**src/rtl/readchar_fifo.sv**
```systemverilog
// Character-input function unit: buffers bytes from a ready/valid byte source
// and hands them to the core one at a time through a triggered GETCHAR/AVAIL op.
module readchar_fifo #(
  parameter int dataw = 32,
  parameter int depth = 16,
  parameter int addrw = 4
) (
  input  logic             clk,
  input  logic             rstx,
  input  logic [dataw-1:0] t1data,
  input  logic             t1load,
  input  logic             t1opcode,
  output logic [dataw-1:0] o1data,
  input  logic             glock,
  input  logic [7:0]       rx_data,
  input  logic             rx_valid,
  output logic             rx_ready
);

  localparam logic [addrw:0] FULL_COUNT = (addrw+1)'(depth);

  logic [7:0]       r_mem [depth];
  logic [addrw-1:0] r_rdPtr;
  logic [addrw-1:0] r_wrPtr;
  logic [addrw:0]   r_count;
  logic [dataw-1:0] r_res;

  logic             w_push;
  logic             w_accept;
  logic             w_notEmpty;
  logic             w_pop;
  logic [dataw-1:0] w_nextRes;
  logic             w_unused;

  // The trigger operand carries no information for either opcode.
  assign w_unused = ^t1data;

  assign rx_ready   = (r_count != FULL_COUNT);
  assign w_push     = rx_valid & rx_ready;
  assign w_accept   = t1load & ~glock;
  assign w_notEmpty = (r_count != '0);
  assign w_pop      = w_accept & ~t1opcode & w_notEmpty;

  always_comb begin
    w_nextRes = r_res;
    if (w_accept) begin
      if (t1opcode) begin
        w_nextRes = {{(dataw-addrw-1){1'b0}}, r_count};
      end else if (w_notEmpty) begin
        w_nextRes = {{(dataw-8){1'b0}}, r_mem[r_rdPtr]};
      end else begin
        w_nextRes = '1;
      end
    end
  end

  // Storage has no reset; stale entries are unreachable once the pointers clear.
  always_ff @(posedge clk) begin
    if (w_push) begin
      r_mem[r_wrPtr] <= rx_data;
    end
  end

  always_ff @(posedge clk or negedge rstx) begin
    if (!rstx) begin
      r_rdPtr <= '0;
      r_wrPtr <= '0;
      r_count <= '0;
      r_res   <= '0;
    end else begin
      r_res <= w_nextRes;
      if (w_push) begin
        r_wrPtr <= r_wrPtr + 1'b1;
      end
      if (w_pop) begin
        r_rdPtr <= r_rdPtr + 1'b1;
      end
      if (w_push && !w_pop) begin
        r_count <= r_count + 1'b1;
      end else if (w_pop && !w_push) begin
        r_count <= r_count - 1'b1;
      end
    end
  end

  assign o1data = r_res;

endmodule

```
**config.mk**
```make
export PLATFORM = asap7
export DESIGN_NAME = readchar_fifo
export DESIGN_NICKNAME = d
export VERILOG_FILES = /design/src/rtl/readchar_fifo.sv
export SDC_FILE = /design/constraint.sdc
export NUM_CORES = 1
export LEC_CHECK = 0
export BUFFER_PORTS_ARGS = -buffer_cell BUFx2_ASAP7_75t_R
export CORE_ASPECT_RATIO = 0.75
export CORE_MARGIN = 0.5
export CORE_UTILIZATION = 54
export CORNER = TC
export DETAILED_ROUTE_END_ITERATION = 12
export PLACE_DENSITY = 0.84
export SYNTH_ARGS = -nofsm -noshare
export SYNTH_HDL_FRONTEND = slang
export SYNTH_SLANG_ARGS = --single-unit
```
**constraint.sdc**
```tcl
# times in ps, capacitances in fF
create_clock -name clk -period 490 [get_ports clk]
set_input_delay 73.5 -clock clk [delete_from_list [all_inputs] [get_ports clk]]
set_output_delay 73.5 -clock clk [all_outputs]
set_load 2 [all_outputs]
```
# After elaboration in Yosys (flattened, before gate mapping)
# Memory sizes are Yosys's and may differ from the RTL's.
# Cells that the tools add are included.
# Widths: inputs -> output; s select.
[op_classes]
n_addsub = 4
eq_ne = 1
n_mux = 6
n_bitwise = 6
n_reduce_logical = 6
[ops]
columns = ["cell", "count"]
rows = [
  ["$mux 32", 2],
  ["$mux 5", 2],
  ["$add 4x1->4 const B", 2],
  ["$add 5x1->5 const B", 1],
  ["$ne 5x5->1 const B", 1],
  ["$reduce_bool 5->1", 1],
  ["$sub 5x1->5 const B", 1],
  ["$and 1x1->1", 4],
  ["$logic_and 1x1->1", 2],
  ["$logic_not 1->1", 2],
  ["$mux 1", 2],
  ["$not 1->1", 2],
  ["$reduce_bool 2->1", 1],
]
[totals]
register_bits = 45
ram_bits = 128
input_bits = 46
output_inout_bits = 33
elab_cells = 28
mem_count = 1
[memory_table]
columns = ["name", "depth", "width", "rd", "rd_ports_with_merged_regs", "wr", "line_no", "rtl"]
rows = [
  ["r_mem", 16, 8, 1, 0, 1, "22", "logic [7:0] r_mem [depth];"],
]

# Depth between registers and ports, before layout
# Gate-level depths: netlist of run 1.
[logic_depth]
word_depth = 7
ltp_mapped = 11
ltp_nobuf = 8

# Least setup slack after synthesis of run 1
# No wires, ideal clock.
[synth_timing]
path_kind = "flip-flop to flip-flop"
from = "reg r_count[2]"
to = "reg r_count[3]"
setup_time_ps = 18.9
t_arrival_ps = 347.0
required_time_ps = 471.1
slack_ps = 124.1
path_stages_with_launch = 11
n_path_buf = 2
period_less_slack_ps = 365.9
cell_sequence = "DFFASRHQNx1 -> AND4x2 -> BUFx6f -> AOI21x1 -> BUFx6f -> AND2x4 -> MAJx2 -> FAx1 -> NOR3x1 -> AO21x1 -> XNOR2x2"
[synth_via]
elab_chain_cells = 5
elab_cells_between_ends = 13
classes_between = "add/sub (2); eq/ne (1); mux (2); bitwise (2); reduce/logical (6)"
[synth_lines]
columns = ["item", "line_no", "rtl"]
rows = [
  ["from (decl)", "25", "logic [addrw:0] r_count;"],
  ["from (signal assigned)", "79", "r_count <= r_count + 1'b1;"],
  ["from (signal assigned)", "81", "r_count <= r_count - 1'b1;"],
  ["branches (longest 5 deep; another with $sub 5x1->5)", "-", ""],
]
# Several ways; the timed one is not identified. The select of a mux whose other input is x is not followed.
# A chain may end at the register's enable or synchronous reset.

# Worst setup path after layout of run 1
[layout_timing]
from = "reg r_count[0]"
to = "mem r_mem[13][1]"
[layout_via]
elab_chain_cells = 4
[layout_lines]
columns = ["item", "line_no", "rtl"]
rows = [
  ["$ne 5x5->1", "38", "assign rx_ready = (r_count != FULL_COUNT);"],
  ["$and 1x1->1", "39", "assign w_push = rx_valid & rx_ready;"],
  ["$mux 1", "59", "if (w_push) begin"],
  ["$mux 1 (implied by the code)", "60", "r_mem[r_wrPtr] <= rx_data;"],
  ["to (decl)", "22", ""],
]
# Every way passes these cells.

==> results.md, run 1 <==
• **Max stage delay cell, worst path** AND4x1_ASAP7_75t_R
• **Syn Std Cell Area** 107 sq um
• **class of the most critical setup path** reg2reg
• **wire length of the first global-routing pass** 3.06 mm
• **total power** 2140 uW
• **top-level I/O count** 79
• **sequential cell fraction of total power** 40.9%
• **number of instances in the synthesized netlist** 807
• **final total negative setup slack** 0 ps
• **top flip-flop cell by instance count after synthesis** DFFHQNx1_ASAP7_75t_R
• **placed cell area** 107 sq um
• **min setup slack post-route** 102 ps
• **async set-reset flop share out of synthesis** 14.7%
• **setup repair after global routing missed its margin** false
• **PortBufs** 46
• **post-DR vias/cell** 7.47
• **cell occurring most often along the worst timing path** BUFx3_ASAP7_75t_R
• **fraction of power spent switching nets** 32.6%
• **CTS Buf Count** 17
• **number of pins exceeding their max-slew limit in the final report** 0
• **gr ovfl total** 0
• **Worst Clk Skew** 5.62 ps
• **Finished Cell Area** 113 sq um
• **Worst Hold Class** in2async
• **startpoint class of the critical path** register
• **number of global-route vias before repair** 6072
• **total setup violations reported at the end of the flow** 0
• **total setup buffers inserted after CTS** 0
• **cells along the critical path** AND4x2 > AOI21x1 > BUFx3 > AND4x1 > BUFx3 > OAI21x1
• **routed vias** 6864
• **number of placement rows** 45
• **HPWL after detailed placement** 1.26 mm
• **Final Hold Violating Endpoints** 0
• **Critical Path Max Stage Delay** 103 ps
• **endpoint type of the worst setup path** register
• **wire length per cell after detailed routing** 2.11 um
• **Max-cap violations** 0
• **total routed wirelength** 1.94 mm
• **Chip Height** 13.2 um
• **Final #Nets** 863
• **Logic pwr share** 40.7%
• **clock network power share** 18.5%
• **post-synthesis sequential element count** 150
• **overall track demand over capacity in global routing** 10.6%
• **yosys warns** 1
• **initial DRC count** 184
• **peak supply drop** 8.91 mV
• **Slew headroom** 46.7%
• **leakage power of the design** 0.0877 uW
• **total of fill cells in the finished design** 992
• **Final GP Congestion** 0.566
• **clock transition at the registers of the reported paths** 15 ps
• **CTS tree** built
• **Internal** 1440 uW
• **fraction of the core area covered by cells at the end of the flow** 57.6%
• **maximum operating frequency** 2.58 GHz
• **antenna diode instance count** 0
• **layout cell share with drive strength beyond 1** 27.0%
• **Initial DRT Pass Iterations** 4
• **minimum period implied by the final worst setup slack** 388 ps
• **share of the clock period used by the worst path after layout** 79.2%
• **number of resized instances in the post-cts repair step** 0
• **biggest fanout along the worst timing path** 15
• **Cell variety after synth** 39
• **power density over the cells** 18800 nW/um^2
• **Clock Latency Late Sink** 85 ps
• **buffer levels on the longest clock path** 2
• **minimum setup slack after placement** 118 ps
• **power spent charging and discharging nets** 697 uW
• **CTS H-Tree Depth** 4
• **antenna-violating nets left** 0
• **Layout Area Growth over Synthesis** 5.74%
• **Clock Tree Root** BUFx4_ASAP7_75t_R
• **horizontal extent of the die** 17.3 um
• **sequential-to-total area share from yosys stat** 42.6%
• **result of the run** finished, final reports clean
• **Crit path required time** 565 ps
• **count of unresolved DRC violations after routing** 0
• **Die ar.** 228 sq um
• **transition at the pin with the smallest max-transition slack** 171 ps
• **Arrival @ worst endpoint** 464 ps
• **initial core utilization** 54.5%
• **largest net degree at the start of global routing** 95
• **clk sink count** 150
• **Core Footprint** 197 sq um
• **Post-Synthesis Mean Instance Area** 0.133 sq um
[cell usage after synthesis (7+ instances only)]
| cell | instances | share of area (%) |
|---|---|---|
| AND2x2_ASAP7_75t_R | 43 | 3.5 |
| AND3x1_ASAP7_75t_R | 14 | 1.1 |
| AO21x1_ASAP7_75t_R | 135 | 11 |
| AO21x2_ASAP7_75t_R | 14 | 1.3 |
| AOI21x1_ASAP7_75t_R | 7 | 0.76 |
| AOI221x1_ASAP7_75t_R | 8 | 1.5 |
| AOI22x1_ASAP7_75t_R | 9 | 1.2 |
| BUFx2_ASAP7_75t_R | 57 | 3.9 |
| BUFx3_ASAP7_75t_R | 12 | 0.98 |
| BUFx6f_ASAP7_75t_R | 12 | 1.6 |
| DFFASRHQNx1_ASAP7_75t_R | 22 | 7.8 |
| DFFHQNx1_ASAP7_75t_R | 128 | 35 |
| INVx1_ASAP7_75t_R | 53 | 2.2 |
| NAND2x1_ASAP7_75t_R | 55 | 4.5 |
| NOR2x1_ASAP7_75t_R | 110 | 9.0 |
| OA211x2_ASAP7_75t_R | 28 | 3.0 |
| OA21x2_ASAP7_75t_R | 25 | 2.4 |
| OAI21x1_ASAP7_75t_R | 13 | 1.4 |
| OR3x1_ASAP7_75t_R | 16 | 1.3 |
| XNOR2x2_ASAP7_75t_R | 8 | 1.2 |
[critical path, delay by kind of cell, from the launching register on]
family / cells / cell delay (ps)
AOI/OAI and AO/OA: 2 / 46
DFF: 1 / 87
and+or+nand+nor: 2 / 152
buffers and inverters: 2 / 84
[routing by layer]
metal / routed length (um) / track usage, %
M7: 0 / 0
M5: 26 / 1.93
M3: 857 / 18.9
M6: 0 / 0
M2: 780 / 27.3
M4: 273 / 4.14
[power groups by stage]
stage,registers [uW],logic (uW),clock network [uW]
after floorplan,848,831,0
after global placement,882,854,0
after global routing,885,911,407
after detailed placement,883,863,0
final,873,869,394
after CTS,873,867,395
[per-stage QoR]
step / std cells / hold slack (ps)
final: 919 / 19.3
after global routing: 919 / 16.0
after CTS: 918 / 1.62
after detailed placement: 886 / 51.6
after global placement: 886 / 51.0
after floorplan: 828 / 49.4
[registers in the layout, summed over array words and instances (netlist names)]
signal	cells
r_rdPtr	4
r_count	5
r_mem	128
o1data	9
r_wrPtr	4
[kinds of logic (layout without fill, tap and decap cells)]
kind of cell | count (synthesis) | in the layout | share of synthesized area, %
AND/OR/NAND/NOR | 261 | 261 | 22.8
AO/OA/AOI/OAI | 247 | 247 | 23.7
flip-flops | 150 | 150 | 42.6
buffers and inverters | 138 | 139 | 9.35
XOR/XNOR | 8 | 8 | 1.20
adder cells (fa/ha/maj) | 2 | 2 | 0.313
other | 1 | 22 | 0.0408
[repair_timing]
item / in CTS / in global routing
hold buffers: 0 / 1
hold endpoints to repair: 0 / 1
setup endpoints to repair: 0 / 0
[area by class of cell]
| cell class | count | area, sq um | area share [%] |
|---|---|---|---|
| tie | 22 | 0.962 | 0.849 |
| timing repair buffer | 54 | 4.10 | 3.62 |
| sequential | 150 | 45.7 | 40.3 |
| inverter | 53 | 2.32 | 2.05 |
| clock inverter | 1 | 0.0729 | 0.0643 |
| tap | 90 | 2.62 | 2.32 |
| multi-input combinational | 518 | 51.5 | 45.4 |
| clock buffer | 31 | 6.14 | 5.42 |
[cell usage in the layout (no fill, tap or decap), types with 5 or more instances in the layout]
cell                     synthesis  layout
AND2x2_ASAP7_75t_R              43      43
NAND2x1_ASAP7_75t_R             55      55
AO21x1_ASAP7_75t_R             135     135
OR3x1_ASAP7_75t_R               16      16
DFFHQNx1_ASAP7_75t_R           128     128
NOR2x1_ASAP7_75t_R             110     110
AND3x1_ASAP7_75t_R              14      14
BUFx4f_ASAP7_75t_R               1       6
AOI21x1_ASAP7_75t_R              7       7
INVx1_ASAP7_75t_R               53      53
BUFx2_ASAP7_75t_R               57      49
OA21x2_ASAP7_75t_R              25      25
AO21x2_ASAP7_75t_R              14      14
AND5x2_ASAP7_75t_R               5       5
AOI22x1_ASAP7_75t_R              9       9
AND4x2_ASAP7_75t_R               5       5
DFFASRHQNx1_ASAP7_75t_R         22      22
OA211x2_ASAP7_75t_R             28      28
BUFx3_ASAP7_75t_R               12       6
AOI221x1_ASAP7_75t_R             8       8
AO32x1_ASAP7_75t_R               5       5
BUFx10_ASAP7_75t_R               0      19
TIEHIx1_ASAP7_75t_R              1      22
OAI21x1_ASAP7_75t_R             13      13
XNOR2x2_ASAP7_75t_R              8       8
[path summary, 6_finish.rpt]
kind	from	endpoint	slack [ps]	cells past startpoint
setup / recovery	r_count[0]	r_mem[13][1]	102	6
hold / removal	rstx	r_count[4]	19	2
setup reg to reg	r_count[0]	r_mem[13][1]	102	6
hold reg to reg	r_mem[13][2]	r_mem[13][2]	52	1
max in group asynchronous	rstx	r_rdPtr[0]	440	2
min in group clk	rx_data[0]	r_mem[7][0]	39	2
Power figures use the tool's default switching activity.
==> inputs of run 2 (changes only) <==
- PLACE_DENSITY: 0.84 -> 0.87
- clock period: 490 -> 330 ps (I/O delays scaled with it)
==> run 2 against run 1 <==
Worst hold slack worse by 10 ps. Non-clock buffer count is 25 higher. Critical path type unchanged. Worst setup slack worse by 93 ps. Clock-buffer cell count is 7 lower. Maximum frequency is 21% higher. Combinational power is 60% higher. Sequential power is 44% higher. Utilization is 0.93 points higher. Global-route usage is 0.32 points higher. First-iteration DRC count is 25% lower. Sequential share of layout area is 0.64 points lower. Largest cell class unchanged. Critical endpoint is now r_count[3]. Cell area is 1.6% higher.
==> results.md, run 2 (synthesis results as in run 1) <==
• **result of the run** finished, final reports clean
• **peak supply drop** 11.7 mV
• **wire length of the first global-routing pass** 3.16 mm
• **Arrival @ worst endpoint** 389 ps
• **final total negative setup slack** 0 ps
• **M2 layer wirelength in the final routing** 778 um
• **min setup slack post-route** 8.73 ps
• **routed vias** 6856
• **Largest register FFs** 128
• **register containing the most flip-flops in the final layout** r_mem
• **number of global-route vias before repair** 6233
• **total power** 3190 uW
• **post-DR vias/cell** 7.27
• **Layout Area Growth over Synthesis** 7.44%
• **count of unresolved DRC violations after routing** 0
• **total setup violations reported at the end of the flow** 0
• **share of the clock period used by the worst path after layout** 97.4%
• **CTS Buf Count** 17
• **clock transition at the registers of the reported paths** 15 ps
• **number of resized instances in the post-cts repair step** 0
• **top-level I/O count** 79
• **clk sink count** 150
• **Final #Nets** 888
• **setup repair after global routing missed its margin** true
• **antenna-violating nets left** 0
• **Max stage delay cell, worst path** DFFASRHQNx1_ASAP7_75t_R
• **startpoint class of the critical path** register
• **Clock Tree Root** BUFx4_ASAP7_75t_R
• **Final GP Congestion** 0.572
• **total routed wirelength** 1.98 mm
• **M4 WL** 296 um
• **Final Hold Violating Endpoints** 0
• **most frequent cells in the layout** AO21x1_ASAP7_75t_R (135), DFFHQNx1_ASAP7_75t_R (128), NOR2x1_ASAP7_75t_R (110)
• **Critical Path Max Stage Delay** 70 ps
• **power density over the cells** 27700 nW/um^2
• **commonest non-fill, non-tap cell in the layout** AO21x1_ASAP7_75t_R
• **number of instances in the placed design** 909
• **buffer levels on the longest clock path** 2
• **class of the most critical setup path** reg2reg
• **Finished Cell Area** 115 sq um
• **largest net degree at the start of global routing** 44
• **wire length per cell after detailed routing** 2.09 um
• **CTS tree** built
• **CTS H-Tree Depth** 4
• **HPWL after detailed placement** 1.34 mm
• **maximum operating frequency** 3.11 GHz
• **minimum period implied by the final worst setup slack** 321 ps
• **initial DRC count** 138
• **PortBufs** 46
• **Core Footprint** 197 sq um
• **number of pins exceeding their max-slew limit in the final report** 0
• **cells along the critical path** AND5x1 > OR4x1 > AND2x4 > MAJx2 > FAx1 > NOR3x1 > AO21x1 > XNOR2x2
• **Worst Hold Class** in2async
• **leakage power of the design** 0.0905 uW
• **Crit path required time** 398 ps
• **number of non-filler instances in the completed layout** 943
• **horizontal extent of the die** 17.3 um
• **Max-cap violations** 0
• **Slew headroom** 58.1%
• **placed cell area** 109 sq um
• **initial core utilization** 54.5%
• **Initial DRT Pass Iterations** 4
• **gr ovfl total** 0
• **antenna diode instance count** 0
• **minimum setup slack after placement** 11.4 ps
• **biggest fanout along the worst timing path** 4
• **Clock Latency Late Sink** 85 ps
• **Chip Height** 13.2 um
• **transition at the pin with the smallest max-transition slack** 134 ps
• **Die ar.** 228 sq um
• **number of placement rows** 45
• **layout cell share with drive strength beyond 1** 29.1%
• **overall track demand over capacity in global routing** 10.9%
• **endpoint type of the worst setup path** register
• **Worst Clk Skew** 5.82 ps
• **M3 WL post-DR** 884 um
## run 2: cell types whose count changed in the layout (fill, tap and decap cells not counted)
cell	delta
BUFx2_ASAP7_75t_R	-1
BUFx6f_ASAP7_75t_R	+4
INVx5_ASAP7_75t_R	+4
BUFx4f_ASAP7_75t_R	-3
BUFx3_ASAP7_75t_R	+20
BUFx24_ASAP7_75t_R	-1
INVx3_ASAP7_75t_R	+2
BUFx10_ASAP7_75t_R	-1
## run 2: worst paths after layout
kind	from	to	slack (ps)	cells past startpoint
hold reg to reg	r_mem[13][0]	r_mem[13][0]	52	1
max in group asynchronous	rstx	r_wrPtr[3]	289	3
setup reg to reg	r_count[1]	r_count[3]	9	8
setup / recovery	r_count[1]	r_count[3]	9	8
min in group clk	rx_data[2]	r_mem[11][2]	14	2
hold / removal	rstx	o1data[4]	9	3
## run 2: report_power, final
part / switching, uW / total [uW] / internal [uW]
clock network: 217 / 541 / 324
registers: 209 / 1260 / 1050
logic: 645 / 1390 / 743
total: 1070 / 3190 / 2120
## run 2: layout make-up
type                       instances  area, sq um
fill                             923         81.7
multi-input combinational        518         51.5
sequential                       150         45.7
timing repair buffer              79         6.50
clock buffer                      24         5.00
tap                               90         2.62
inverter                          53         2.32
tie                               22        0.962
clock inverter                     7        0.627
## run 2: critical path: cells and delay by family, from the launching register on
| family | cells | cell delay, ps |
|---|---|---|
| AND/OR/NAND/NOR | 4 | 117 |
| flip-flops | 1 | 70 |
| adder cells (fa/ha/maj) | 2 | 62 |
| XOR/XNOR | 1 | 29 |
| AO/OA/AOI/OAI | 1 | 26 |
## run 2: what timing repair did
item	4_1_cts	5_1_grt
endpoints found under the hold margin	22	0
endpoints found under the setup margin	0	1
hold buffers	2	0
setup buffers	0	1
## run 2: through the flow
step | util [%] | hold slack (ps)
2_1_floorplan | - | 28.3
3_3_place_gp | 55.5 | 50.7
3_5_place_dp | 55.5 | 51.5
4_1_cts | 58.5 | 9.55
5_1_grt | 58.5 | 8.84
6_report | 58.5 | 9.32
## run 2: layer usage
metal	global-route usage (%)	part of all wire, %	vias to the layer above
M5	1.83	0.81	0
M6	0	0	0
M2	28.2	39	3650
M4	4.33	15	23
M3	19.5	45	458
M7	0	0	-
M1	-	-	2725
==> inputs of run 3 (changes only) <==
- CORE_UTILIZATION: 54 -> 33
- PLACE_DENSITY: 0.87 -> 0.62
==> run 3 against run 2 <==
Cell area is 1.3% higher. Combinational power hardly changed. Die area is 59% higher. Wire length is 7.5% higher. Critical path depth stayed put. Clock-buffer cell count is 2 higher. Sequential share of layout area is 0.51 points lower. Clock power is 4% lower. Via count is 0.90% higher. Utilization is 22 points lower. Final cell count is 3.6% higher. Total power is 0.18% higher. Largest power group unchanged.
==> results.md, run 3 (synthesis results as in run 1) <==
• **total setup violations reported at the end of the flow** 0
• **wire length of the first global-routing pass** 3.27 mm
• **share of the clock period used by the worst path after layout** 97.2%
• **CP bufs+invs** 0
• **most frequent cells in the layout** AO21x1_ASAP7_75t_R (135), DFFHQNx1_ASAP7_75t_R (128), NOR2x1_ASAP7_75t_R (110)
• **largest net degree at the start of global routing** 48
• **initial DRC count** 113
• **number of global-route vias before repair** 5994
• **Clock Tree Root** BUFx4_ASAP7_75t_R
• **initial core utilization** 33.6%
• **maximum operating frequency** 3.12 GHz
• **biggest fanout along the worst timing path** 4
• **transition at the pin with the smallest max-transition slack** 135 ps
• **clock transition at the registers of the reported paths** 15 ps
• **result of the run** finished, final reports clean
• **overall track demand over capacity in global routing** 7.29%
• **Layout Area Growth over Synthesis** 8.83%
• **Slew headroom** 57.8%
• **Critical Path Max Stage Delay** 72 ps
• **number of instances in the placed design** 937
• **Final GP Congestion** 0.576
• **horizontal extent of the die** 21.8 um
• **CTS tree** built
• **fraction of the core area covered by cells at the end of the flow** 36.5%
• **GR M4 Demand/Resource** 2.02%
• **endpoint type of the worst setup path** register
• **Chip Height** 16.6 um
• **layout cell share with drive strength beyond 1** 29.9%
• **commonest non-fill, non-tap cell in the layout** AO21x1_ASAP7_75t_R
• **Max-cap violations** 0
• **Crit path required time** 399 ps
• **power density over the cells** 27400 nW/um^2
• **Final #Nets** 899
• **Initial DRT Pass Iterations** 2
• **class of the most critical setup path** reg2reg
• **startpoint class of the critical path** register
• **Worst Hold Class** in2async
• **count of unresolved DRC violations after routing** 0
• **minimum period implied by the final worst setup slack** 321 ps
• **gr ovfl total** 0
• **CTS Buf Count** 17
• **Die ar.** 362 sq um
• **CTS H-Tree Depth** 4
• **leakage power of the design** 0.0916 uW
• **Final Hold Violating Endpoints** 0
• **number of non-filler instances in the completed layout** 977
• **Clock Latency Late Sink** 87 ps
• **HPWL after detailed placement** 1.43 mm
• **clk sink count** 150
• **buffer levels on the longest clock path** 2
• **Largest register FFs** 128
• **number of placement rows** 57
• **post-DR vias/cell** 7.08
• **Worst Clk Skew** 6.05 ps
• **M3 track utilization from global routing** 12.0%
• **cell family contributing the most delay on the critical path** simple AND/OR/NAND/NOR gates
• **wire length per cell after detailed routing** 2.17 um
• **routing layer with the top usage in global route** M2
• **PortBufs** 46
• **antenna-violating nets left** 0
• **Arrival @ worst endpoint** 390 ps
• **Max stage delay cell, worst path** DFFASRHQNx1_ASAP7_75t_R
• **number of pins exceeding their max-slew limit in the final report** 0
• **total routed wirelength** 2.12 mm
• **peak supply drop** 6.75 mV
• **top-level I/O count** 79
• **Core Footprint** 319 sq um
• **cells along the critical path** AND5x1 > OR4x1 > AND2x4 > MAJx2 > FAx1 > NOR3x1 > AO21x1 > XNOR2x2
• **antenna diode instance count** 0
• **routed vias** 6918
• **M2 GRT Util** 20.3%
• **register containing the most flip-flops in the final layout** r_mem
run 3: power breakdown:
| part | internal (uW) | leakage, uW | switching [uW] |
|---|---|---|---|
| Clock | 315 | 0.00777 | 207 |
| Combinational | 769 | 0.0505 | 646 |
| Sequential | 1050 | 0.0333 | 206 |
| Total | 2140 | 0.0916 | 1060 |
run 3: metal layers:
layer	vias up	wire [um]
M1	2746	-
M2	3817	1020
M3	322	881
M4	33	187
M5	0	31
M6	0	0
M7	-	0
run 3: stage by stage:
step	area (sq um)	setup slack, ps	hold WS, ps	setup TNS (ps)	power (uW)
after CTS	116	3.28	6.37	0	3190
after floorplan	108	-35.9	28.3	-55.4	2490
after global placement	110	12.8	50.8	0	2660
after detailed placement	110	11.0	51.3	0	2670
after global routing	117	-0.575	6.36	-0.575	3310
final	117	9.31	8.93	0	3200
run 3: final timing paths:
check	start	to	slack, ps	cells after the start
setup / recovery	r_count[2]	r_count[3]	9	8
hold / removal	rstx	o1data[0]	9	3
setup reg to reg	r_count[2]	r_count[3]	9	8
hold reg to reg	r_mem[13][2]	r_mem[13][2]	51	1
max in group asynchronous	rstx	r_wrPtr[1]	288	3
min in group clk	rx_data[2]	r_mem[10][2]	13	2
run 3: area by class of cell:
type / count / area (sq um)
tap: 114 / 3.32
inverter: 53 / 2.32
clock buffer: 26 / 5.00
multi-input combinational: 518 / 51.5
clock inverter: 4 / 0.335
timing repair buffer: 90 / 7.58
tie: 22 / 0.962
fill: 1475 / 202
sequential: 150 / 45.7
run 3: timing repair:
action,CTS,global route
hold endpoints to repair,22,0
gates resized for setup,0,0
hold buffers,2,0
endpoints found under the setup margin,0,7
setup buffers,0,8
run 3: worst min-delay path, cell delays in order:
cell	delay, ps
BUFx2_ASAP7_75t_R	13
BUFx2_ASAP7_75t_R	16
BUFx2_ASAP7_75t_R	50
